This run uses the ASAP7 PDK with modified .lib files. The gates' delay, capacitance and power values were changed, so the results differ from those of the original ASAP7. The other PDK files (.lef, .gds, wire RC) are unchanged.

**config.mk**
```make
export PLATFORM = asap7
export DESIGN_NAME = mem_access_stage_flat
export DESIGN_NICKNAME = d
export VERILOG_FILES = /design/src/rtl/mem_access_stage_if.sv /design/src/rtl/mem_access_stage.sv /design/src/flat_wrapper.sv
export SDC_FILE = /design/constraint.sdc
export NUM_CORES = 1
export LEC_CHECK = 0
export ABC_AREA = 1
export BC_NLDM_LIB_FILES = /design/modified/asap7sc7p5t_AO_RVT_FF_nldm_211120.lib /design/modified/asap7sc7p5t_INVBUF_RVT_FF_nldm_220122.lib /design/modified/asap7sc7p5t_OA_RVT_FF_nldm_211120.lib /design/modified/asap7sc7p5t_SIMPLE_RVT_FF_nldm_211120.lib /design/modified/asap7sc7p5t_SEQ_RVT_FF_nldm_220123.lib
export BUFFER_PORTS_ARGS = -buffer_cell BUFx2_ASAP7_75t_R
export CAP_MARGIN = 20
export CORE_MARGIN = 2
export CORE_UTILIZATION = 56
export CORNER = BC
export CTS_BUF_LIST = BUFx2_ASAP7_75t_R
export CTS_CLUSTER_SIZE = 10
export DETAILED_ROUTE_END_ITERATION = 7
export PLACE_DENSITY = 0.85
export SLEW_MARGIN = 40
export SYNTH_ARGS = -nofsm -noshare
export SYNTH_HDL_FRONTEND = slang
export SYNTH_SLANG_ARGS = --single-unit
export TNS_END_PERCENT = 50
```
**constraint.sdc**
```tcl
# times in ps, capacitances in fF
create_clock -name clk -period 240 [get_ports clk]
set_input_delay 12 -clock clk [delete_from_list [all_inputs] [get_ports clk]]
set_output_delay 12 -clock clk [all_outputs]
set_load 2 [all_outputs]
```
**src/rtl/mem_access_stage_if.sv**
```systemverilog
// Bundle of execute-side, data-memory and writeback signals around the memory stage.
// The stage uses the master modport; the surrounding pipeline/memory model uses slave.
interface mem_access_stage_if;
   logic        ex_valid;
   logic        ex_ready;
   logic [31:0] ex_alu_res;
   logic [31:0] ex_shift_res;
   logic        ex_res_sel;
   logic [31:0] ex_ea;
   logic [31:0] ex_dm_in;
   logic        ex_ovfalu;
   logic        ex_mem_rren;
   logic        ex_mem_wren;
   logic [1:0]  ex_size;
   logic        ex_unsigned;
   logic [4:0]  ex_cad;
   logic        ex_gp_we;

   logic        dm_req;
   logic        dm_we;
   logic [31:0] dm_addr;
   logic [3:0]  dm_be;
   logic [31:0] dm_wdata;
   logic        dm_ack;
   logic [31:0] dm_rdata;

   logic        wb_valid;
   logic        wb_we;
   logic [4:0]  wb_cad;
   logic [31:0] wb_data;
   logic        wb_exc;
   logic [1:0]  wb_exc_cause;

   modport master (
      input  ex_valid, ex_alu_res, ex_shift_res, ex_res_sel, ex_ea, ex_dm_in, ex_ovfalu,
             ex_mem_rren, ex_mem_wren, ex_size, ex_unsigned, ex_cad, ex_gp_we,
             dm_ack, dm_rdata,
      output ex_ready, dm_req, dm_we, dm_addr, dm_be, dm_wdata,
             wb_valid, wb_we, wb_cad, wb_data, wb_exc, wb_exc_cause
   );

   modport slave (
      output ex_valid, ex_alu_res, ex_shift_res, ex_res_sel, ex_ea, ex_dm_in, ex_ovfalu,
             ex_mem_rren, ex_mem_wren, ex_size, ex_unsigned, ex_cad, ex_gp_we,
             dm_ack, dm_rdata,
      input  ex_ready, dm_req, dm_we, dm_addr, dm_be, dm_wdata,
             wb_valid, wb_we, wb_cad, wb_data, wb_exc, wb_exc_cause
   );
endinterface

```
**src/rtl/mem_access_stage.sv**
```systemverilog
// Memory stage: latches one execute result, runs a big-endian load/store over a req/ack port,
// and emits one writeback packet per op. Define MEM_TIMEOUT_EN to add a dm_ack timeout (bus error).
module mem_access_stage #(
   parameter int unsigned TIMEOUT_CYCLES = 255,
   parameter int unsigned CNT_W          = 8
) (
   input  logic               clk,
   input  logic               reset,
   mem_access_stage_if.master bus
);

   typedef enum logic [1:0] {IDLE, REQ, RESP} state_t;

   state_t state_reg, state_next;

   logic        accept;
   logic        is_mem, illegal, misaligned, ovf, exc_any, mem_go;
   logic [1:0]  cause_in;
   logic [3:0]  be_in;
   logic [31:0] wdata_in;
   logic        mem_done, timeout_hit, fire;

   logic [4:0]  cad_reg;
   logic        gp_we_reg, rren_reg, wren_reg, uns_reg, exc_reg, mem_reg;
   logic [1:0]  size_reg, lane_reg, cause_reg;
   logic [31:0] res_reg;

   logic [7:0]  rd_byte [4];
   logic [7:0]  byte_sel;
   logic [15:0] half_sel;
   logic [31:0] load_val;

   logic        dm_req_reg, dm_we_reg;
   logic [31:0] dm_addr_reg, dm_wdata_reg;
   logic [3:0]  dm_be_reg;
   logic        wb_valid_reg, wb_we_reg, wb_exc_reg;
   logic [4:0]  wb_cad_reg;
   logic [31:0] wb_data_reg;
   logic [1:0]  wb_cause_reg;

   assign accept = bus.ex_valid && (state_reg == IDLE);

   // Accept-time decode; illegal beats misaligned beats overflow.
   always_comb begin
      is_mem     = bus.ex_mem_rren | bus.ex_mem_wren;
      illegal    = (bus.ex_mem_rren & bus.ex_mem_wren) | (is_mem & (bus.ex_size == 2'b11));
      misaligned = is_mem & (((bus.ex_size == 2'b01) & bus.ex_ea[0]) |
                             ((bus.ex_size == 2'b10) & (bus.ex_ea[1:0] != 2'b00)));
      ovf        = ~is_mem & bus.ex_ovfalu;
      exc_any    = illegal | misaligned | ovf;
      mem_go     = is_mem & ~exc_any;
      cause_in   = 2'b00;
      if (illegal)         cause_in = 2'b11;
      else if (misaligned) cause_in = 2'b01;
      else if (ovf)        cause_in = 2'b10;

      be_in    = 4'b0000;
      wdata_in = bus.ex_dm_in;
      case (bus.ex_size)
         2'b00: begin
            be_in    = 4'b1000 >> bus.ex_ea[1:0];
            wdata_in = {4{bus.ex_dm_in[7:0]}};
         end
         2'b01: begin
            be_in    = bus.ex_ea[1] ? 4'b0011 : 4'b1100;
            wdata_in = {2{bus.ex_dm_in[15:0]}};
         end
         2'b10:   be_in = 4'b1111;
         default: be_in = 4'b0000;
      endcase
   end

   // Byte lane gi of the read word; lane 0 is the most significant byte.
   for (genvar gi = 0; gi < 4; gi++) begin : g_lane
      assign rd_byte[gi] = bus.dm_rdata[31-8*gi -: 8];
   end

   assign byte_sel = rd_byte[lane_reg];
   assign half_sel = lane_reg[1] ? bus.dm_rdata[15:0] : bus.dm_rdata[31:16];

   always_comb begin
      load_val = bus.dm_rdata;
      case (size_reg)
         2'b00:   load_val = uns_reg ? {24'd0, byte_sel} : {{24{byte_sel[7]}}, byte_sel};
         2'b01:   load_val = uns_reg ? {16'd0, half_sel} : {{16{half_sel[15]}}, half_sel};
         default: load_val = bus.dm_rdata;
      endcase
   end

`ifdef MEM_TIMEOUT_EN
   logic [CNT_W-1:0] count_reg;

   assign timeout_hit = (state_reg == REQ) && !bus.dm_ack && (count_reg == CNT_W'(TIMEOUT_CYCLES));

   always_ff @(posedge clk) begin
      if (reset) begin
         count_reg <= '0;
      end else if (accept && mem_go) begin
         count_reg <= '0;
      end else if ((state_reg == REQ) && !bus.dm_ack) begin
         count_reg <= count_reg + 1'b1;
      end
   end
`else
   logic unused_cfg;

   assign unused_cfg  = (TIMEOUT_CYCLES == CNT_W);
   assign timeout_hit = 1'b0;
`endif

   assign mem_done = (state_reg == REQ) && (bus.dm_ack || timeout_hit);
   // Memory ops write back straight off the ack edge; RESP is then just the visible pulse cycle.
   assign fire     = mem_done || ((state_reg == RESP) && !mem_reg);

   always_ff @(posedge clk) begin
      if (reset) state_reg <= IDLE;
      else       state_reg <= state_next;
   end

   always_comb begin
      state_next = state_reg;
      case (state_reg)
         IDLE:    if (accept) state_next = mem_go ? REQ : RESP;
         REQ:     if (mem_done) state_next = RESP;
         RESP:    state_next = IDLE;
         default: state_next = IDLE;
      endcase
   end

   always_ff @(posedge clk) begin
      if (reset) begin
         cad_reg      <= '0;
         gp_we_reg    <= 1'b0;
         rren_reg     <= 1'b0;
         wren_reg     <= 1'b0;
         uns_reg      <= 1'b0;
         exc_reg      <= 1'b0;
         mem_reg      <= 1'b0;
         size_reg     <= '0;
         lane_reg     <= '0;
         cause_reg    <= '0;
         res_reg      <= '0;
         dm_req_reg   <= 1'b0;
         dm_we_reg    <= 1'b0;
         dm_addr_reg  <= '0;
         dm_be_reg    <= '0;
         dm_wdata_reg <= '0;
         wb_valid_reg <= 1'b0;
         wb_we_reg    <= 1'b0;
         wb_exc_reg   <= 1'b0;
         wb_cad_reg   <= '0;
         wb_data_reg  <= '0;
         wb_cause_reg <= '0;
      end else begin
         wb_valid_reg <= fire;
         if (accept) begin
            cad_reg   <= bus.ex_cad;
            gp_we_reg <= bus.ex_gp_we;
            rren_reg  <= bus.ex_mem_rren;
            wren_reg  <= bus.ex_mem_wren;
            uns_reg   <= bus.ex_unsigned;
            exc_reg   <= exc_any;
            mem_reg   <= mem_go;
            size_reg  <= bus.ex_size;
            lane_reg  <= bus.ex_ea[1:0];
            cause_reg <= cause_in;
            res_reg   <= bus.ex_res_sel ? bus.ex_shift_res : bus.ex_alu_res;
            if (mem_go) begin
               dm_req_reg   <= 1'b1;
               dm_we_reg    <= bus.ex_mem_wren;
               dm_addr_reg  <= {bus.ex_ea[31:2], 2'b00};
               dm_be_reg    <= be_in;
               dm_wdata_reg <= wdata_in;
            end
         end
         if (mem_done) dm_req_reg <= 1'b0;
         if (fire) begin
            wb_cad_reg <= cad_reg;
            if (timeout_hit) begin
               wb_exc_reg   <= 1'b1;
               wb_cause_reg <= 2'b11;
               wb_we_reg    <= 1'b0;
               wb_data_reg  <= res_reg;
            end else begin
               wb_exc_reg   <= exc_reg;
               wb_cause_reg <= cause_reg;
               wb_we_reg    <= gp_we_reg & ~exc_reg & ~wren_reg;
               wb_data_reg  <= (mem_done && rren_reg) ? load_val : res_reg;
            end
         end
      end
   end

   assign bus.ex_ready     = (state_reg == IDLE);
   assign bus.dm_req       = dm_req_reg;
   assign bus.dm_we        = dm_we_reg;
   assign bus.dm_addr      = dm_addr_reg;
   assign bus.dm_be        = dm_be_reg;
   assign bus.dm_wdata     = dm_wdata_reg;
   assign bus.wb_valid     = wb_valid_reg;
   assign bus.wb_we        = wb_we_reg;
   assign bus.wb_cad       = wb_cad_reg;
   assign bus.wb_data      = wb_data_reg;
   assign bus.wb_exc       = wb_exc_reg;
   assign bus.wb_exc_cause = wb_cause_reg;

endmodule

```
**src/flat_wrapper.sv**
```systemverilog
// flat-port wrapper written by rule: the top's interface ports become plain ports
module mem_access_stage_flat 
#(
   parameter int unsigned TIMEOUT_CYCLES = 255,
   parameter int unsigned CNT_W          = 8
)
  (clk, reset, bus_ex_valid, bus_ex_alu_res, bus_ex_shift_res, bus_ex_res_sel, bus_ex_ea, bus_ex_dm_in, bus_ex_ovfalu, bus_ex_mem_rren, bus_ex_mem_wren, bus_ex_size, bus_ex_unsigned, bus_ex_cad, bus_ex_gp_we, bus_dm_ack, bus_dm_rdata, bus_ex_ready, bus_dm_req, bus_dm_we, bus_dm_addr, bus_dm_be, bus_dm_wdata, bus_wb_valid, bus_wb_we, bus_wb_cad, bus_wb_data, bus_wb_exc, bus_wb_exc_cause);
  mem_access_stage_if bus_i ();
  input  logic clk;
  input  logic reset;
  input wire logic [$bits(bus_i.ex_valid)-1:0] bus_ex_valid;
  input wire logic [$bits(bus_i.ex_alu_res)-1:0] bus_ex_alu_res;
  input wire logic [$bits(bus_i.ex_shift_res)-1:0] bus_ex_shift_res;
  input wire logic [$bits(bus_i.ex_res_sel)-1:0] bus_ex_res_sel;
  input wire logic [$bits(bus_i.ex_ea)-1:0] bus_ex_ea;
  input wire logic [$bits(bus_i.ex_dm_in)-1:0] bus_ex_dm_in;
  input wire logic [$bits(bus_i.ex_ovfalu)-1:0] bus_ex_ovfalu;
  input wire logic [$bits(bus_i.ex_mem_rren)-1:0] bus_ex_mem_rren;
  input wire logic [$bits(bus_i.ex_mem_wren)-1:0] bus_ex_mem_wren;
  input wire logic [$bits(bus_i.ex_size)-1:0] bus_ex_size;
  input wire logic [$bits(bus_i.ex_unsigned)-1:0] bus_ex_unsigned;
  input wire logic [$bits(bus_i.ex_cad)-1:0] bus_ex_cad;
  input wire logic [$bits(bus_i.ex_gp_we)-1:0] bus_ex_gp_we;
  input wire logic [$bits(bus_i.dm_ack)-1:0] bus_dm_ack;
  input wire logic [$bits(bus_i.dm_rdata)-1:0] bus_dm_rdata;
  output wire logic [$bits(bus_i.ex_ready)-1:0] bus_ex_ready;
  output wire logic [$bits(bus_i.dm_req)-1:0] bus_dm_req;
  output wire logic [$bits(bus_i.dm_we)-1:0] bus_dm_we;
  output wire logic [$bits(bus_i.dm_addr)-1:0] bus_dm_addr;
  output wire logic [$bits(bus_i.dm_be)-1:0] bus_dm_be;
  output wire logic [$bits(bus_i.dm_wdata)-1:0] bus_dm_wdata;
  output wire logic [$bits(bus_i.wb_valid)-1:0] bus_wb_valid;
  output wire logic [$bits(bus_i.wb_we)-1:0] bus_wb_we;
  output wire logic [$bits(bus_i.wb_cad)-1:0] bus_wb_cad;
  output wire logic [$bits(bus_i.wb_data)-1:0] bus_wb_data;
  output wire logic [$bits(bus_i.wb_exc)-1:0] bus_wb_exc;
  output wire logic [$bits(bus_i.wb_exc_cause)-1:0] bus_wb_exc_cause;
  assign bus_i.ex_valid = bus_ex_valid;
  assign bus_i.ex_alu_res = bus_ex_alu_res;
  assign bus_i.ex_shift_res = bus_ex_shift_res;
  assign bus_i.ex_res_sel = bus_ex_res_sel;
  assign bus_i.ex_ea = bus_ex_ea;
  assign bus_i.ex_dm_in = bus_ex_dm_in;
  assign bus_i.ex_ovfalu = bus_ex_ovfalu;
  assign bus_i.ex_mem_rren = bus_ex_mem_rren;
  assign bus_i.ex_mem_wren = bus_ex_mem_wren;
  assign bus_i.ex_size = bus_ex_size;
  assign bus_i.ex_unsigned = bus_ex_unsigned;
  assign bus_i.ex_cad = bus_ex_cad;
  assign bus_i.ex_gp_we = bus_ex_gp_we;
  assign bus_i.dm_ack = bus_dm_ack;
  assign bus_i.dm_rdata = bus_dm_rdata;
  assign bus_ex_ready = bus_i.ex_ready;
  assign bus_dm_req = bus_i.dm_req;
  assign bus_dm_we = bus_i.dm_we;
  assign bus_dm_addr = bus_i.dm_addr;
  assign bus_dm_be = bus_i.dm_be;
  assign bus_dm_wdata = bus_i.dm_wdata;
  assign bus_wb_valid = bus_i.wb_valid;
  assign bus_wb_we = bus_i.wb_we;
  assign bus_wb_cad = bus_i.wb_cad;
  assign bus_wb_data = bus_i.wb_data;
  assign bus_wb_exc = bus_i.wb_exc;
  assign bus_wb_exc_cause = bus_i.wb_exc_cause;
  mem_access_stage #(.TIMEOUT_CYCLES(TIMEOUT_CYCLES), .CNT_W(CNT_W)) u_core (.clk(clk), .reset(reset), .bus(bus_i));
endmodule
```
**asap7_excerpts/config.mk**
```make
# Some lines of asap7/config.mk
# A value set with ?= is a default, which the design's own settings replace.
export DONT_USE_CELLS          = *x1p*_ASAP7* *xp*_ASAP7*
export DONT_USE_CELLS          += SDF* ICG*
export IO_PLACER_H             ?= M4
export IO_PLACER_V             ?= M5
export PLACE_DENSITY ?= 0.60
export MIN_ROUTING_LAYER       ?= M2
export MIN_CLK_ROUTING_LAYER   ?= M4
export MAX_ROUTING_LAYER       ?= M7
```
**asap7_excerpts/tech.lef**
```lef
# Some lines of asap7/lef/asap7_tech_1x_201209.lef
LAYER M1
  TYPE ROUTING ;
  DIRECTION VERTICAL ;
  PITCH 0.036 ;
  WIDTH 0.018 ;
END M1
LAYER M2
  TYPE ROUTING ;
  DIRECTION HORIZONTAL ;
  WIDTH 0.018 ;
  PITCH 0.045 0.036 ;
END M2
LAYER M3
  TYPE ROUTING ;
  DIRECTION VERTICAL ;
  PITCH 0.036 ;
  WIDTH 0.018 ;
END M3
LAYER M4
  TYPE ROUTING ;
  DIRECTION HORIZONTAL ;
  PITCH 0.048 ;
  WIDTH 0.024 ;
END M4
LAYER M5
  TYPE ROUTING ;
  DIRECTION VERTICAL ;
  PITCH 0.048 ;
  WIDTH 0.024 ;
END M5
LAYER M6
  TYPE ROUTING ;
  DIRECTION HORIZONTAL ;
  PITCH 0.064 ;
  WIDTH 0.032 ;
END M6
LAYER M7
  TYPE ROUTING ;
  DIRECTION VERTICAL ;
  PITCH 0.064 ;
  WIDTH 0.032 ;
  TYPE ROUTING ;
  DIRECTION VERTICAL ;
END M7
# Some lines of asap7/lef/asap7sc7p5t_28_R_1x_220121a.lef
SITE asap7sc7p5t
  CLASS CORE ;
  SIZE 0.054 BY 0.270 ;
END asap7sc7p5t
```
**asap7_excerpts/setRC.tcl**
```tcl
# Some lines of asap7/setRC.tcl
# kohm/um and fF/um, for estimates until the routed wires are extracted.
set_layer_rc -layer M2 -resistance 4.62311E-02 -capacitance 1.84542E-01
set_layer_rc -layer M3 -resistance 3.63251E-02 -capacitance 1.53955E-01
set_layer_rc -layer M4 -resistance 2.03083E-02 -capacitance 1.89434E-01
set_layer_rc -layer M5 -resistance 1.93005E-02 -capacitance 1.71593E-01
set_layer_rc -layer M6 -resistance 1.18619E-02 -capacitance 1.76146E-01
set_layer_rc -layer M7 -resistance 1.25311E-02 -capacitance 1.47030E-01
set_wire_rc -signal -resistance 3.23151E-02 -capacitance 1.73323E-01
set_wire_rc -clock -resistance 5.13971E-02 -capacitance 1.44549E-01
```
**asap7_excerpts/modified/cells.lib**
```liberty
/* Modified .lib (not the original ASAP7 values) */
/* An excerpt, not the whole library; the values are the modified ones that the flow read. It holds,
   for a selection of cell families, the type with the most instances after synthesis of run 1. It
   also covers part of the worst setup path after layout of run 1. Delay tables are given for some
   arcs of that path, cut to the rows and columns near its slews and loads. Where several tables fit
   an arc's edges, the slowest sets its delay; tables that set no delay on this path are left out.
   The other tables are samples, cut to their first index points. Units and nominal conditions, the
   same in each file, are given once. Everything else is left out. */
/* /design/modified/asap7sc7p5t_AO_RVT_FF_nldm_211120.lib (modified) */
library (asap7sc7p5t_AO_RVT_FF_nldm_211120) {
  delay_model : table_lookup;
  capacitive_load_unit (1,ff);
  leakage_power_unit : "1pW";
  time_unit : "1ps";
  voltage_unit : "1V";
  nom_voltage : 0.77;
  lu_table_template (delay_template_7x7_x1) {
    variable_1 : input_net_transition;
    variable_2 : total_output_net_capacitance;
  }
  cell (AO21x1_ASAP7_75t_R) {
    area : 0.08748;
    leakage_power () {
      value : 77.9143;
    }
    pin (Y) {
      direction : output;
      function : "(A1 * A2) + (B)";
      timing () {
        related_pin : "A1";
        timing_sense : positive_unate;
        timing_type : combinational;
        cell_rise (delay_template_7x7_x1) {
          index_1 ("5, 10, 20");
          index_2 ("0.72, 1.44, 2.88");
          values ( \
            "17.7199, 20.9889, 26.844", \
            "18.9816, 22.2559, 28.1033", \
            "21.0707, 24.4048, 30.3144" \
          );
        }
      }
    }
    pin (A1) {
      direction : input;
      capacitance : 0.551807;
    }
    pin (A2) {
      direction : input;
      capacitance : 0.564414;
    }
    pin (B) {
      direction : input;
      capacitance : 0.564672;
    }
  }
}
/* /design/modified/asap7sc7p5t_INVBUF_RVT_FF_nldm_220122.lib (modified) */
library (asap7sc7p5t_INVBUF_RVT_FF_nldm_211120) {
  lu_table_template (delay_template_7x7_x1) {
    variable_1 : input_net_transition;
    variable_2 : total_output_net_capacitance;
  }
  power_lut_template (power_template_7x7_x1) {
    variable_1 : input_transition_time;
    variable_2 : total_output_net_capacitance;
  }
  cell (BUFx12f_ASAP7_75t_R) {
    area : 0.26244;
    pin (Y) {
      direction : output;
      function : "A";
      timing () {
        related_pin : "A";
        timing_sense : positive_unate;
        timing_type : combinational;
        cell_fall (delay_template_7x7_x1) {
          index_1 ("10, 20, 40");
          index_2 ("23.04, 46.08, 92.16");
          values ( \
            "29.1073, 37.2402, 52.6584", \
            "33.8814, 42.0364, 57.4454", \
            "41.0213, 49.3184, 64.8437" \
          );
        }
      }
    }
    pin (A) {
      direction : input;
      capacitance : 2.02936;
    }
  }
  cell (BUFx2_ASAP7_75t_R) {
    area : 0.0729;
    leakage_power () {
      value : 156.561;
    }
    pin (Y) {
      direction : output;
      function : "A";
      timing () {
        related_pin : "A";
        timing_sense : positive_unate;
        timing_type : combinational;
        cell_rise (delay_template_7x7_x1) {
          index_1 ("10, 20");
          index_2 ("1.44, 2.88");
          values ( \
            "22.5688, 26.1906", \
            "26.8591, 30.4583" \
          );
        }
      }
    }
    pin (A) {
      direction : input;
      capacitance : 0.450093;
    }
  }
  cell (INVx1_ASAP7_75t_R) {
    area : 0.04374;
    leakage_power () {
      value : 31.6377;
    }
    pin (Y) {
      direction : output;
      function : "!A";
      timing () {
        related_pin : "A";
        timing_sense : negative_unate;
        timing_type : combinational;
        cell_rise (delay_template_7x7_x1) {
          index_1 ("5, 10");
          index_2 ("0.72, 1.44");
          values ( \
            "6.17767, 8.52665", \
            "7.93568, 10.5269" \
          );
        }
      }
      internal_power () {
        related_pin : "A";
        rise_power (power_template_7x7_x1) {
          index_1 ("5, 10");
          index_2 ("0.72, 1.44");
          values ( \
            "0.20607, 0.212234", \
            "0.198411, 0.20212" \
          );
        }
      }
    }
    pin (A) {
      direction : input;
      capacitance : 0.717902;
    }
  }
}
/* /design/modified/asap7sc7p5t_OA_RVT_FF_nldm_211120.lib (modified) */
library (asap7sc7p5t_OA_RVT_FF_nldm_211120) {
  lu_table_template (delay_template_7x7_x1) {
    variable_1 : input_net_transition;
    variable_2 : total_output_net_capacitance;
  }
  power_lut_template (power_template_7x7_x1) {
    variable_1 : input_transition_time;
    variable_2 : total_output_net_capacitance;
  }
  cell (OAI21x1_ASAP7_75t_R) {
    area : 0.11664;
    leakage_power () {
      value : 102.564;
    }
    pin (Y) {
      direction : output;
      function : "(!A1 * !A2) + (!B)";
      timing () {
        related_pin : "B";
        timing_sense : negative_unate;
        timing_type : combinational;
        when : "(!A1 * A2)";
        cell_rise (delay_template_7x7_x1) {
          index_1 ("5, 10, 20");
          index_2 ("2.88, 5.76, 11.52");
          values ( \
            "8.55752, 12.9223, 21.6349", \
            "10.4434, 14.8487, 23.559", \
            "13.6901, 18.789, 27.519" \
          );
        }
      }
      internal_power () {
        related_pin : "B";
        when : "(!A1 * A2)";
        rise_power (power_template_7x7_x1) {
          index_1 ("5, 10, 20");
          index_2 ("0.72, 1.44");
          values ( \
            "0.564897, 0.57582", \
            "0.551811, 0.558402", \
            "0.551967, 0.556969" \
          );
        }
      }
    }
    pin (A1) {
      direction : input;
      capacitance : 1.01615;
    }
    pin (A2) {
      direction : input;
      capacitance : 0.884714;
    }
    pin (B) {
      direction : input;
      capacitance : 1.13069;
    }
  }
}
/* /design/modified/asap7sc7p5t_SIMPLE_RVT_FF_nldm_211120.lib (modified) */
library (asap7sc7p5t_SIMPLE_RVT_FF_nldm_250407) {
  lu_table_template (delay_template_7x7) {
    variable_1 : input_net_transition;
    variable_2 : total_output_net_capacitance;
  }
  cell (AND2x2_ASAP7_75t_R) {
    area : 0.08748;
    cell_leakage_power : 115.151;
    leakage_power () {
      value : 115.151;
    }
    pin (Y) {
      direction : output;
      function : "(A * B)";
      timing () {
        related_pin : "A";
        timing_sense : positive_unate;
        timing_type : combinational;
        cell_fall (delay_template_7x7) {
          index_1 ("40, 80, 160");
          index_2 ("1.44, 2.88, 5.76");
          values ( \
            "26.3357, 28.8105, 32.9345", \
            "34.167, 36.8484, 41.1333", \
            "45.4683, 48.452, 53.0711" \
          );
        }
      }
    }
    pin (A) {
      direction : input;
      capacitance : 0.446766;
    }
    pin (B) {
      direction : input;
      capacitance : 0.455839;
    }
  }
  cell (NAND2x1_ASAP7_75t_R) {
    area : 0.08748;
    cell_leakage_power : 90.5483;
    leakage_power () {
      value : 90.5483;
    }
    pin (Y) {
      direction : output;
      function : "(!A) + (!B)";
      timing () {
        related_pin : "A";
        timing_sense : negative_unate;
        timing_type : combinational;
        cell_rise (delay_template_7x7) {
          index_1 ("5, 10");
          index_2 ("0.72, 1.44");
          values ( \
            "11.6324, 14.6358", \
            "14.091, 17.1123" \
          );
        }
      }
    }
    pin (A) {
      direction : input;
      capacitance : 0.798445;
    }
    pin (B) {
      direction : input;
      capacitance : 0.799607;
    }
  }
  cell (NOR2x1_ASAP7_75t_R) {
    area : 0.08748;
    cell_leakage_power : 79.3601;
    leakage_power () {
      value : 79.3601;
    }
    pin (Y) {
      direction : output;
      function : "(!A * !B)";
      timing () {
        related_pin : "A";
        timing_sense : negative_unate;
        timing_type : combinational;
        cell_rise (delay_template_7x7) {
          index_1 ("10, 20");
          index_2 ("1.44, 2.88");
          values ( \
            "11.1773, 15.3472", \
            "13.3614, 17.9949" \
          );
        }
      }
    }
    pin (A) {
      direction : input;
      capacitance : 1.10033;
    }
    pin (B) {
      direction : input;
      capacitance : 1.11523;
    }
  }
  cell (TIELOx1_ASAP7_75t_R) {
    area : 0.04374;
    cell_leakage_power : 1.62782;
    leakage_power () {
      value : 1.62782;
    }
    pin (L) {
      direction : output;
      function : "0";
    }
  }
  cell (XOR2x2_ASAP7_75t_R) {
    area : 0.16038;
    cell_leakage_power : 146.68;
    leakage_power () {
      value : 146.68;
    }
    pin (Y) {
      direction : output;
      function : "(A * !B) + (!A * B)";
      timing () {
        related_pin : "A";
        timing_sense : non_unate;
        timing_type : combinational;
        cell_rise (delay_template_7x7) {
          index_1 ("5, 10, 20");
          index_2 ("1.44, 2.88, 5.76");
          values ( \
            "24.175, 26.8806, 31.4864", \
            "25.7107, 28.4206, 33.0254", \
            "28.3813, 31.0935, 35.7012" \
          );
        }
      }
    }
    pin (A) {
      direction : input;
      capacitance : 0.946035;
    }
    pin (B) {
      direction : input;
      capacitance : 1.02765;
    }
  }
}
/* /design/modified/asap7sc7p5t_SEQ_RVT_FF_nldm_220123.lib (modified) */
library (asap7sc7p5t_SEQ_RVT_FF_nldm_220123) {
  lu_table_template (delay_template_7x7) {
    variable_1 : input_net_transition;
    variable_2 : total_output_net_capacitance;
  }
  power_lut_template (passive_power_template_7x1) {
    variable_1 : input_transition_time;
  }
  cell (DFFHQNx1_ASAP7_75t_R) {
    area : 0.2916;
    leakage_power () {
      value : 311.945;
    }
    pin (QN) {
      direction : output;
      function : "IQN";
    }
    pin (CLK) {
      direction : input;
      capacitance : 0.480249;
      internal_power () {
        when : "(!D * !QN)";
        fall_power (passive_power_template_7x1) {
          index_1 ("5, 10, 20");
          values ( \
            "0.992716, 0.984703, 0.977571" \
          );
        }
      }
    }
    pin (D) {
      direction : input;
      capacitance : 0.571642;
    }
    ff (IQN,IQNN) {
      clocked_on : "CLK";
      next_state : "!D";
    }
  }
  cell (DFFHQNx2_ASAP7_75t_R) {
    area : 0.30618;
    pin (QN) {
      direction : output;
      function : "IQN";
      timing () {
        related_pin : "CLK";
        timing_sense : non_unate;
        timing_type : rising_edge;
        cell_fall (delay_template_7x7) {
          index_1 ("20, 40, 80");
          index_2 ("5.76, 11.52");
          values ( \
            "47.6708, 56.189", \
            "51.1055, 59.6223", \
            "55.6162, 64.1227" \
          );
        }
      }
    }
    pin (CLK) {
      direction : input;
      capacitance : 0.480202;
    }
    pin (D) {
      direction : input;
      capacitance : 0.571829;
    }
    ff (IQN,IQNN) {
      clocked_on : "CLK";
      next_state : "!D";
    }
  }
}
```
The following results are with the modified .lib, not the original.
# Yosys cells after proc, flatten, opt, wreduce, memory -nomap -nowiden

Index checks and enable logic that the tools add are counted.

Word-level logic and storage cells: 84
Output and inout port bits: 113
Input port bits: 177
Flip-flop bits (word level): 161

Reduce and logical (&&, ||, !) cells: 13
Bitwise operators: 19
Order comparisons: 1
Equality and inequality tests: 8
Shift-type cells: 1
Multiplexer cells: 19

Operators by type and width:

| cell                | number |
|---|---|
| $mux 32             | 4 |
| $pmux 32 s2         | 2 |
| $bmux 8 s2          | 1 |
| $mux 16             | 1 |
| $mux 8              | 2 |
| $mux 2              | 6 |
| $pmux 4 s3          | 1 |
| $and 1x1->1         | 9 |
| $eq 2x1->1 const B  | 3 |
| $eq 2x2->1 const B  | 3 |
| $logic_not 2->1     | 3 |
| $or 1x1->1          | 5 |
| $logic_and 1x1->1   | 4 |
| $mux 4              | 1 |
| $ne 2x1->1 const B  | 2 |
| $not 1->1           | 4 |
| $pmux 2 s2          | 1 |
| $reduce_and 2->1    | 2 |
| $shr 4x2->4 const A | 1 |
| $ge 3x3->1 const B  | 1 |
| $not 2->3           | 1 |
| $reduce_bool 2->1   | 1 |
| $reduce_or 2->1     | 1 |
| $logic_not 1->1     | 1 |
| $logic_or 1x1->1    | 1 |

# Logic depth before layout (Yosys ltp)

Gate-level depths: netlist of run 1.

Word-level depth: 11
Mapped depth: 10
Depth with buffers taken out: 8

# Worst setup path before layout of run 1

No wires, ideal clock.

Path type: reg2reg
Start: reg u_core.lane_reg[1]
End: reg u_core.wb_data_reg[21] (netlist: u_core.bus.wb_data[21])
Stages on the path, launching flop included: 11
Setup time: 10.1 ps
Path buffers: 2
Clock period less this slack: 226.2 ps
Required time: 229.9 ps
Arrival time: 216.2 ps
Path slack: 13.8 ps
Path through: DFFHQNx1 BUFx3 INVx2 AND2x2 OAI21x1 NOR2x1 INVx1 OAI21x1 BUFx6f NOR2x1 OAI21x1

Longest elaborated chain between the ends: 7
Elaborated cells between the ends (all ways): 9
Those cells by class: mux (8); bitwise (1)

RTL lines:

| what                                      | RTL line                | text |
|---|---|---|
| start: declaration                        | mem_access_stage.sv:25  | `logic [1:0] size_reg, lane_reg, cause_reg;` |
| start signal: assignment                  | mem_access_stage.sv:165 | `lane_reg <= bus.ex_ea[1:0];` |
| $not 2->3 (not written as such)           | mem_access_stage.sv:78  | `assign byte_sel = rd_byte[lane_reg];` |
| $bmux 8 s2                                | mem_access_stage.sv:78  |  |
| $mux 8 (not written as such) (2 in a row) | mem_access_stage.sv:78  |  |
| $mux 32                                   | mem_access_stage.sv:84  | `2'b00: load_val = uns_reg ? {24'd0, byte_sel} : {{24{byte_sel[7]}}, byte_sel};` |
| $pmux 32 s2 (*)                           | mem_access_stage.sv:83  | `case (size_reg)` |
| $mux 32 (*)                               | mem_access_stage.sv:188 | `wb_data_reg <= (mem_done && rren_reg) ? load_val : res_reg;` |
| end signal: assignment                    | mem_access_stage.sv:183 | `wb_data_reg <= res_reg;` |
| end signal: assignment                    | mem_access_stage.sv:188 |  |
| end: declaration                          | mem_access_stage.sv:38  | `logic [31:0] wb_data_reg;` |

Mark *: on every way between the ends. The rest lies on a longest branch, timed or not. The select of a mux whose other input is x is not followed.
A chain may end at the register's enable or synchronous reset.

# Worst setup path in the final report of run 1

Start: reg u_core.state_reg[0]
End: reg u_core.dm_addr_reg[14] (netlist: u_core.bus.dm_addr[14])

Longest elaborated chain between the ends: 3

RTL lines:

| what                       | RTL line                | text |
|---|---|---|
| start: declaration         | mem_access_stage.sv:14  | `state_t state_reg, state_next;` |
| start signal: assignment   | mem_access_stage.sv:117 | `else state_reg <= state_next;` |
| $logic_not 2->1            | mem_access_stage.sv:41  | `assign accept = bus.ex_valid && (state_reg == IDLE);` |
| $logic_and 1x1->1          | mem_access_stage.sv:41  |  |
| $reduce_and 2->1 (no line) | -                       |  |
| end signal: assignment     | mem_access_stage.sv:171 | `dm_addr_reg <= {bus.ex_ea[31:2], 2'b00};` |
| end: declaration           | mem_access_stage.sv:34  | `logic [31:0] dm_addr_reg, dm_wdata_reg;` |

Every way passes these cells.

# The excerpt's cells in the synthesized netlist of run 1

Instances and area:

| cell                          | number | area of all instances (µm²) |
|---|---|---|
| INVx1                         | 288    | 12.597 |
| OAI21x1                       | 184    | 21.462 |
| DFFHQNx1                      | 161    | 46.948 |
| NOR2x1                        | 116    | 10.148 |
| NAND2x1                       | 112    | 9.798 |
| AND2x2                        | 100    | 8.748 |
| BUFx2                         | 60     | 4.374 |
| AO21x1                        | 37     | 3.237 |
| BUFx12f                       | 5      | 1.312 |
| XOR2x2                        | 1      | 0.160 |
| TIELOx1                       | 1      | 0.044 |
| types not in the excerpt (17) | 172    | 19.508 |
| all cells                     | 1,237  | 138.335 |

# Slew, load and delay along the final worst setup path of run 1

Extracted parasitics: loads include the wires, and delays are computed at the effective capacitance, not at the whole load.

Path type: reg2reg
Launch clock arrival: 97.9 ps

Arc by arc:

| cell     | timing arc | edges      | input wire delay (ps) | input transition (ps) | load capacitance (fF) | cell delay (ps) | output arrival (ps) |
|---|---|---|---|---|---|---|---|
| DFFHQNx2 | CLK->QN    | rise->fall | 0.0                   | 58.1                  | 6.17                  | 53.5            | 151.4 |
| AND3x2   | B->Y       | fall->fall | 0.6                   | 26.6                  | 4.85                  | 24.3            | 176.3 |
| OAI21x1  | B->Y       | fall->rise | 0.7                   | 16.9                  | 3.92                  | 14.4            | 191.4 |
| NOR3x2   | A->Y       | rise->fall | 0.2                   | 37.9                  | 6.65                  | 24.5            | 216.1 |
| BUFx12f  | A->Y       | fall->fall | 0.6                   | 33.9                  | 33.02                 | 38.6            | 255.3 |
| AND2x2   | A->Y       | fall->fall | 9.0                   | 44.5                  | 2.35                  | 28.6            | 292.9 |
| NOR2x1   | A->Y       | fall->rise | 0.6                   | 11.5                  | 1.52                  | 11.7            | 305.1 |
| BUFx2    | A->Y       | rise->rise | 0.3                   | 19.7                  | 0.85                  | 25.2            | 330.6 |

Arrival time: 330.7 ps
Required time: 328.3 ps
Path slack: -2.4 ps

The following results are with the modified .lib, not the original.
==> results.md, run 1 <==
- Reg-to-Reg Start: u_core.state_reg[0]$_SDFFE_PP0P_
- GPL Wtd Cong: slightly below 0.6
- Worst Path Required: ~330 ps
- Initial core utilization: 57.4%
- Ports: 290
- I/O Buffers: 287
- Setup slack after layout: -2.41 ps
- Die area: 389 µm²
- RSZ-0062 raised after global routing: true
- Min-delay worst type: input port to register
- Worst hold slack: 5.33 ps
- Die Y-Extent: 19.7 µm
- TritonCTS buffer count: 17
- Pre-antenna DRT Iters: 4
- Min cycle time layout: between 200 and 250 ps
- DR vias: 14800
- Worst VDD drop: about 6.4 mV
- DRC: 0
- Worst reg2reg path endpoint: u_core.bus.dm_addr[14]$_SDFFE_PP0P_
- Sequential fraction of the synthesis area: around a third
- # rows: 57
- Clk Latency, worst-skew pair: 98 ps
- First-pass GRT wire length: 6.36 mm
- Placement Cell Area: 159 µm²
- GRT Total Usage: 12.8%
- Clock sink count: 161
- Area growth, synth to finish: 49.6%
- Power per cell area: roughly 16000 nW/µm²
- Syn. warnings: 1
- Drt total wl: between 5 and 6 mm
- Flops & latches, synth: around 160
- Design area: about 210 µm²
- Ant diodes: 0
- Kind of critical path: register to register
- Core area: 241 µm²
- Static Leak: between 200 and 250 nW
- Clock Tree Buf Depth: 2
- Outcome: finished with violations
- Final hold vios: 0
- Share of cells above drive strength 1: 54.1%
- Detailed placement HPWL: between 2 and 3 mm
- Detail Route Antenna Nets: 0
- Failing checks: negative setup slack
- Congestion Overflow GR: 0
- Startpoint Class: register
- Syn avg cell area: 0.112 µm²
- # setup viols final: 1
- CP arrival: 331 ps
- Launching element of the worst setup path: u_core.state_reg[0]$_SDFFE_PP0P_
- Postcts setup bufs: 0
- Routed length per placed instance: ~2.5 µm
- Max FO, Critical Path: 39
- Worst setup path endpoint: u_core.bus.dm_addr[14]$_SDFFE_PP0P_
- DR vias/cell: 6.69
- Setup WS pre-CTS: 13.1 ps
- H-tree Lvls: 4
- Fin. max-slew vios: 0
- Root Driver: BUFx2
- R2R cell count: 7
- Clk slew on worst S/H paths: 73 ps
- Pin count of the biggest net entering global routing: 45
- Tightest Pin Transition: 149 ps
- CTS tree: done
- Die W: 19.7 µm
- Final Skew: about 9.5 ps
- Syn Inst Count: 1237
- Drt initial violations: 343
- Fmax: approximately 4100 MHz
- Nets: 2259
- Vias in the first global route: about 12000
- Slew HR: between 50% and 60%
- Crit share post-route: 101%
- Reg2reg setup slack: -2 ps
- MaxCap Viol Count: 0
- Worst setup EP type: register
- Netlist cell types: 28
- Netlist area before placement: about 140 µm²
-- placed cells by master, fill, tap and decap left out --
cell type	count
BUFx2	888
INVx1	286
OAI21x1	184
DFFHQNx1	160
NOR2x1	116
NAND2x1	112
AND2x2	100
OA21x2	62
AO21x1	37
AOI21x1	34
BUFx3	21
BUFx6f	14
OA211x2	11
OAI22x1	10
AND3x1	10
OA22x2	7
AOI22x1	7
INVx4	5
CKINVDCx6p67	5
INVx2	3
NOR3x1	3
CKINVDCx5p33	3
NAND2x2	2
INVx3	2
TIELOx1	2
BUFx12f	2
AND3x2	1
NOR3x2	1
XOR2x2	1
AND4x2	1
AND4x1	1
INVx6	1
CKINVDCx8	1
BUFx4f	1
DFFHQNx2	1
-- worst max-delay path, stage by stage, from the launching register on --
cell and delay [ps]:
DFFHQNx2 53, AND3x2 24, OAI21x1 14, NOR3x2 25, BUFx12f 39, AND2x2 29, NOR2x1 12, BUFx2 25
-- per-layer routing --
layer | wire, µm | up-vias | GRT usage, %
M7 | 13 | - | 0
M6 | 3 | 6 | 0
M5 | 432 | 6 | 4.69
M4 | 704 | 348 | 6.01
M3 | 2920 | 1410 | 28.2
M2 | 1450 | 7561 | 23.3
M1 | - | 5439 | -
-- power breakdown --
| group | internal, mW | total [mW] | switching [mW] |
|---|---|---|---|
| clock network | 0.215 | 0.682 | 0.467 |
| logic | 0.546 | 1.05 | 0.501 |
| registers | 1.57 | 1.62 | 0.0470 |
-- synth_stat cells --
cell type	count	area share, %
INVx1	288	9.1
OAI21x1	184	16
DFFHQNx1	161	34
NOR2x1	116	7.3
NAND2x1	112	7.1
AND2x2	100	6.3
OA21x2	62	4.6
BUFx2	60	3.2
AO21x1	37	2.3
AOI21x1	34	2.9
BUFx3	12	0.76
AND3x1	11	0.70
OA211x2	11	0.93
OAI22x1	10	1.1
AOI22x1	7	0.74
OA22x2	7	0.74
BUFx12f	5	0.95
BUFx6f	5	0.53
NOR3x1	3	0.35
AND4x1	2	0.15
INVx2	2	0.084
NAND2x2	2	0.21
BUFx4	1	0.074
BUFx4f	1	0.084
INVx4	1	0.063
NOR3x2	1	0.21
TIELOx1	1	0.032
XOR2x2	1	0.12
-- cell families after synthesis --
kind of cell           share of synthesized area [%]
other                                         0.0316
AND/OR/NAND/NOR                                 22.4
flip-flops                                      33.9
AO/OA/AOI/OAI                                   28.8
buffers and inverters                           14.8
XOR/XNOR                                       0.116
-- through the flow --
stage | util (%) | setup TNS [ps] | power (mW) | instances
global placement | 66.1 | 0 | 2.39 | 1593
detailed placement | 66.1 | 0 | 2.40 | 1593
global route | 85.9 | -32.2 | 3.39 | 2209
CTS | 78.0 | 0 | 3.15 | 1953
finish | 85.9 | -2.41 | 3.34 | 2209
floorplan | - | 0 | 2.23 | 1238
-- how the worst min path moves through the flow --
stage	start	endpoint	slack, ps	cells after the start
after floorplan	bus_dm_rdata[6]	u_core.bus.wb_data[6]$_SDFFE_PP0P_	28	4
after global placement	u_core.bus.wb_exc_cause[1]$_SDFFE_PP0P_	u_core.bus.wb_exc_cause[1]$_SDFFE_PP0P_	31	1
after detailed placement	u_core.bus.wb_exc_cause[0]$_SDFFE_PP0P_	u_core.bus.wb_exc_cause[0]$_SDFFE_PP0P_	31	1
after CTS	bus_ex_alu_res[17]	u_core.res_reg[17]$_SDFFE_PP0P_	-52	4
after global routing	bus_ex_shift_res[1]	u_core.res_reg[1]$_SDFFE_PP0P_	-1	7
final	bus_ex_dm_in[29]	u_core.bus.dm_wdata[29]$_SDFFE_PP0P_	5	7
-- layout make-up --
| class | instances | area, µm² |
|---|---|---|
| multi-input combinational | 700 | 70.9 |
| timing repair buffer | 909 | 68.0 |
| sequential | 161 | 47.0 |
| fill | 763 | 34.1 |
| inverter | 291 | 12.8 |
| clock inverter | 15 | 3.57 |
| tap | 114 | 3.32 |
| clock buffer | 17 | 1.24 |
| tie | 2 | 0.0875 |
-- what timing repair did --
action	CTS	global route
gates resized for setup	0	9
hold buffers	328	256
setup endpoints to repair	0	37
endpoints found under the hold margin	152	116
Note: power is estimated with default switching activity, not from simulation.
==> inputs of run 2 (changes only) <==
==> constraint.sdc (replaced) <==
# times in ps, capacitances in fF
create_clock -name clk -period 240 [get_ports clk]
set_input_delay 48 -clock clk [delete_from_list [all_inputs] [get_ports clk]]
set_output_delay 48 -clock clk [all_outputs]
set_load 2 [all_outputs]
The following results are with the modified .lib, not the original.
==> results.md, run 2 (synthesis gave the netlist of run 1 again) <==
- Setup slack after layout: 3.21 ps
- Outcome: finished, final reports clean
- I/O Buffers: about 290
- Cell at the slowest stage of the critical path: DFFHQNx2
- Nets: 1949
- Clock Tree Buf Depth: 2
- Net Sw Power: 0.933 mW
- Die Y-Extent: 19.7 µm
- Drt initial violations: roughly 170
- Top sig layer: M5
- Sequential share of power: 50.5%
- DR vias/cell: 6.38
- Gate power share: 28.0%
- Core area: between 200 and 250 µm²
- Min-delay worst type: input port to register
- Power consumption: between 3 and 4 mW
- Crit-path max cell delay: ~44 ps
- Initial core utilization: a little under three fifths
- RSZ-0062 raised after global routing: true
- First-pass GRT wire length: 5.74 mm
- DRC: 0
- M4 wire length: 522 µm
- Power per cell area: 17200 nW/µm²
- Clock share of power: 21.5%
- # setup viols final: 0
- Commonest non-fill, non-tap cell in the layout: BUFx2
- Final Skew: roughly 8.6 ps
- Clk Latency, worst-skew pair: around 96 ps
- Ports: 290
- Slew HR: 67.5%
- Detailed placement HPWL: 2.72 mm
- Routed length per placed instance: 2.06 µm
- Reg2reg setup slack: 3 ps
- CTS tree: done
- Post-route insts no fill: approximately 1900
- Clock sink count: 161
- Detail Route Antenna Nets: 0
- Setup WS pre-CTS: -13.2 ps
- Fmax: 4220 MHz
- Setup_tns: 0 ps
- Max FO, Critical Path: 23
- H-tree Lvls: 4
- Inst Count DP: ~1600
- Fin. max-slew vios: 0
- Ant diodes: 0
- Most frequent cells in the layout: 543 x BUFx2, 280 x INVx1, 184 x OAI21x1
- Placement Cell Area: 162 µm²
- DR vias: 12100
- Die area: between 300 and 400 µm²
- Design area: roughly 190 µm²
- MaxCap Viol Count: 0
- GRT Total Usage: between 10% and 20%
- Worst setup EP type: register
- Drt total wl: roughly 3.9 mm
- Tightest Pin Transition: 104 ps
- Crit-path leading delay family: buffers and inverters
- Static Leak: ~180 nW
- Worst hold slack: about 6.7 ps
- TritonCTS buffer count: 17
- CP Cell Sequence: BUFx3, AND3x2, BUFx6f, INVx2, BUFx6f, AO21x1, AOI21x1
- Worst Path Required: roughly 320 ps
- GPL Wtd Cong: 0.587
- Sum of buffers and inverters on the critical path: 4
- Crit share post-route: 98.7%
- M2 wire length: 1.21 mm
- Pin count of the biggest net entering global routing: 36
- Pre-antenna DRT Iters: 4
- Final hold vios: 0
- Kind of critical path: register to register
- Area growth, synth to finish: 34.3%
- Clk slew on worst S/H paths: 61 ps
- CP most frequent cell: BUFx6f
- Internal power: 2.25 mW
- Vias in the first global route: 11500
- Worst VDD drop: 6.58 mV
- Min cycle time layout: 237 ps
- Sw Ratio: 29.3%
- Die W: 19.7 µm
- Root Driver: BUFx2
- Congestion Overflow GR: 0
- M3 Wirelength: 1.97 mm
- Startpoint Class: register
- FILL cells: between 900 and 1000
- Utilization after layout: 77.1%
- Share of cells above drive strength 1: 46.4%
- CP arrival: 317 ps
- # rows: 57
run 2: cell types whose count changed in the layout (fill, tap and decap cells not counted), moves of 2 or more:
cell,previous run,this run
BUFx3,21,44
BUFx2,888,543
INVx2,3,9
INVx1,286,280
BUFx6f,14,29
BUFx12f,2,0
CKINVDCx8,1,3
run 2: layer usage:
metal  global-route usage, %  up-vias
M3                      24.5      897
M5                      4.12        0
M7                         0        -
M1                         -     4819
M6                         0        0
M2                      21.1     6210
M4                      5.89      182
run 2: worst paths after layout:
path | startpoint | to | cells after the start
hold / removal | bus_ex_dm_in[3] | u_core.bus.dm_wdata[3]$_SDFFE_PP0P_ | 5
setup / recovery | u_core.state_reg[0]$_SDFFE_PP0P_ | u_core.res_reg[11]$_SDFFE_PP0P_ | 7
hold reg to reg | u_core.cause_reg[0]$_SDFFE_PP0P_ | u_core.bus.wb_exc_cause[0]$_SDFFE_PP0P_ | 1
setup reg to reg | u_core.state_reg[0]$_SDFFE_PP0P_ | u_core.res_reg[11]$_SDFFE_PP0P_ | 7
run 2: power by group through the flow:
stage | registers [mW] | clock network, mW | logic (mW)
detailed placement | 1.64 | 0 | 0.778
finish | 1.61 | 0.685 | 0.893
global placement | 1.64 | 0 | 0.771
CTS | 1.61 | 0.687 | 0.862
floorplan | 1.63 | 0 | 0.600
global route | 1.61 | 0.721 | 0.928
run 2: area by class of cell:
| class | instances | area [µm²] | share of cell area [%] |
|---|---|---|---|
| inverter | 291 | 12.9 | 6.96 |
| tie | 2 | 0.0875 | 0.0471 |
| timing repair buffer | 599 | 46.4 | 25.0 |
| sequential | 161 | 47.0 | 25.3 |
| tap | 114 | 3.32 | 1.79 |
| clock inverter | 15 | 3.81 | 2.05 |
| clock buffer | 17 | 1.24 | 0.667 |
| multi-input combinational | 700 | 70.9 | 38.2 |
run 2: repair_timing:
item,4_1_cts,5_1_grt
pin swaps,0,3
hold buffers,214,36
gates resized for setup,1,21
setup buffers,3,0
hold endpoints to repair,129,37
setup endpoints to repair,1,13
run 2: worst reg2reg max path: cells and delay by family (launching register included):
family / cells / stage delay, ps
AO/OA/AOI/OAI: 2 / 55
buffers and inverters: 4 / 95
flip-flops: 1 / 44
AND/OR/NAND/NOR: 1 / 29
==> inputs of run 3 (changes only) <==
CORE_UTILIZATION = 60   (was 56)
PLACE_DENSITY = 0.9   (was 0.85)
clock period = 290 ps   (was 240 ps; I/O delays follow)
The following results are with the modified .lib, not the original.
==> results.md, run 3 (synthesis gave the netlist of run 1 again) <==
- Reg2reg setup slack: 43 ps
- DR vias: around 11000
- Worst Path Required: 232 ps
- M4 wire length: 514 µm
- DRC: 0
- Clk Latency, worst-skew pair: approximately 95 ps
- M2 wire length: ~1.1 mm
- # rows: 55
- Ports: 290
- Die area: 368 µm²
- First-pass GRT wire length: 5.38 mm
- Final Skew: roughly 7 ps
- Reg-to-Reg Start: u_core.state_reg[0]$_SDFFE_PP0P_
- Min cycle time layout: between 200 and 300 ps
- I/O Buffers: between 200 and 300
- Setup WS pre-CTS: 6.89 ps
- Detailed placement HPWL: 2.69 mm
- H-tree Lvls: 4
- Most frequent cells in the layout: 451 x BUFx2, 288 x INVx1, 184 x OAI21x1
- Slew HR: 56.0%
- MaxCap Viol Count: 0
- Setup slack after layout: 37.1 ps
- GPL Wtd Cong: about 0.6
- Launching element of the worst setup path: u_core.state_reg[0]$_SDFFE_PP0P_
- Fin. max-slew vios: 0
- Sequential share of power: 53.3%
- Ant diodes: 0
- # setup viols final: 0
- Utilization after layout: 77.0%
- Vias in the first global route: between 10000 and 15000
- Initial core utilization: around three fifths
- Final hold vios: 0
- Commonest non-fill, non-tap cell in the layout: BUFx2
- CP arrival: 195 ps
- Gate power share: 27.1%
- Clock Tree Buf Depth: 2
- Clock share of power: between 10% and 20%
- Routed length per placed instance: 2.00 µm
- Drt initial violations: ~180
- Max FO, Critical Path: 7
- Worst reg2reg path endpoint: u_core.bus.dm_addr[5]$_SDFFE_PP0P_
- Startpoint Class: register
- Nets: 1823
- R2R cell count: 6
- Clk slew on worst S/H paths: 54 ps
- Worst hold slack: roughly 10 ps
- Congestion Overflow GR: 0
- Die W: 19.2 µm
- Pin count of the biggest net entering global routing: 41
- Setup_tns: 0 ps
- Die Y-Extent: 19.2 µm
- Min-delay worst type: input port to register
- Worst VDD drop: 5.01 mV
- Power per cell area: 14400 nW/µm²
- Kind of critical path: register to output port
- Root Driver: BUFx2
- Static Leak: 163 nW
- Pre-antenna DRT Iters: 4
- Crit share post-route: 87.2%
- Worst setup path endpoint: bus_ex_ready
- GRT Total Usage: 11.3%
- Area growth, synth to finish: 24.9%
- Share of cells above drive strength 1: 41.8%
- Drt total wl: 3.54 mm
- RSZ-0062 raised after global routing: false
- Clock sink count: 161
- Fmax: 3950 MHz
- CTS tree: done
- DR vias/cell: 6.32
- Power consumption: 2.49 mW
- TritonCTS buffer count: 17
- Outcome: finished, final reports clean
- Net Sw Power: 0.710 mW
- Internal power: 1.78 mW
- Sw Ratio: between 20 and 30%
- Worst setup EP type: output port
- Tightest Pin Transition: 141 ps
- Core area: 225 µm²
- Detail Route Antenna Nets: 0
- M3 Wirelength: 1.68 mm
## run 3: routing by layer
| layer | vias up | GRT usage (%) | part of all wire (%) |
|---|---|---|---|
| M3 | 769 | 22.7 | 48 |
| M5 | 0 | 4.43 | 6.5 |
| M1 | 4567 | - | - |
| M2 | 5664 | 21.5 | 31 |
| M4 | 188 | 7.00 | 15 |
| M6 | 0 | 0 | 0 |
| M7 | - | 0 | 0 |
## run 3: repair_timing
| action | in CTS | in global routing |
|---|---|---|
| setup buffers | 0 | 0 |
| gates resized for setup | 0 | 0 |
| hold buffers | 123 | 23 |
| hold endpoints to repair | 95 | 24 |
| endpoints found under the setup margin | 0 | 0 |
## run 3: worst max-delay path, cell delays in order, from the launching register on
cell and delay [ps]:
DFFHQNx1 53, AND2x2 24, BUFx2 26
## run 3: cell type report
type | count | area [µm²]
sequential | 161 | 46.9
tap | 110 | 3.21
fill | 1035 | 51.7
tie | 2 | 0.0875
timing repair buffer | 473 | 35.5
clock buffer | 18 | 1.31
multi-input combinational | 700 | 70.9
clock inverter | 14 | 1.98
inverter | 291 | 12.8
## run 3: metrics by stage
step | area [µm²] | instances
after floorplan | 138 | 1238
after global placement | 159 | 1591
after detailed placement | 159 | 1591
after CTS | 171 | 1746
after global routing | 173 | 1769
final | 173 | 1769
## run 3: power groups by stage
stage | Combinational [mW] | Clock [mW] | Sequential (mW)
2_1_floorplan | 0.496 | 0 | 1.35
3_3_place_gp | 0.617 | 0 | 1.36
3_5_place_dp | 0.623 | 0 | 1.36
4_1_cts | 0.664 | 0.488 | 1.32
5_1_grt | 0.704 | 0.515 | 1.33
6_report | 0.673 | 0.490 | 1.33
## run 3: worst min path at each step
stage	startpoint	endpoint	slack, ps	cells after the start
CTS	bus_ex_shift_res[15]	u_core.res_reg[15]$_SDFFE_PP0P_	0.03	4
detailed placement	u_core.bus.wb_exc_cause[1]$_SDFFE_PP0P_	u_core.bus.wb_exc_cause[1]$_SDFFE_PP0P_	31	1
global placement	u_core.bus.wb_exc_cause[1]$_SDFFE_PP0P_	u_core.bus.wb_exc_cause[1]$_SDFFE_PP0P_	31	1
floorplan	u_core.bus.wb_cad[0]$_SDFFE_PP0P_	u_core.bus.wb_cad[0]$_SDFFE_PP0P_	30	1
global route	bus_ex_ea[29]	u_core.bus.dm_addr[29]$_SDFFE_PP0P_	1	5
finish	bus_ex_dm_in[12]	u_core.bus.dm_wdata[12]$_SDFFE_PP0P_	10	5
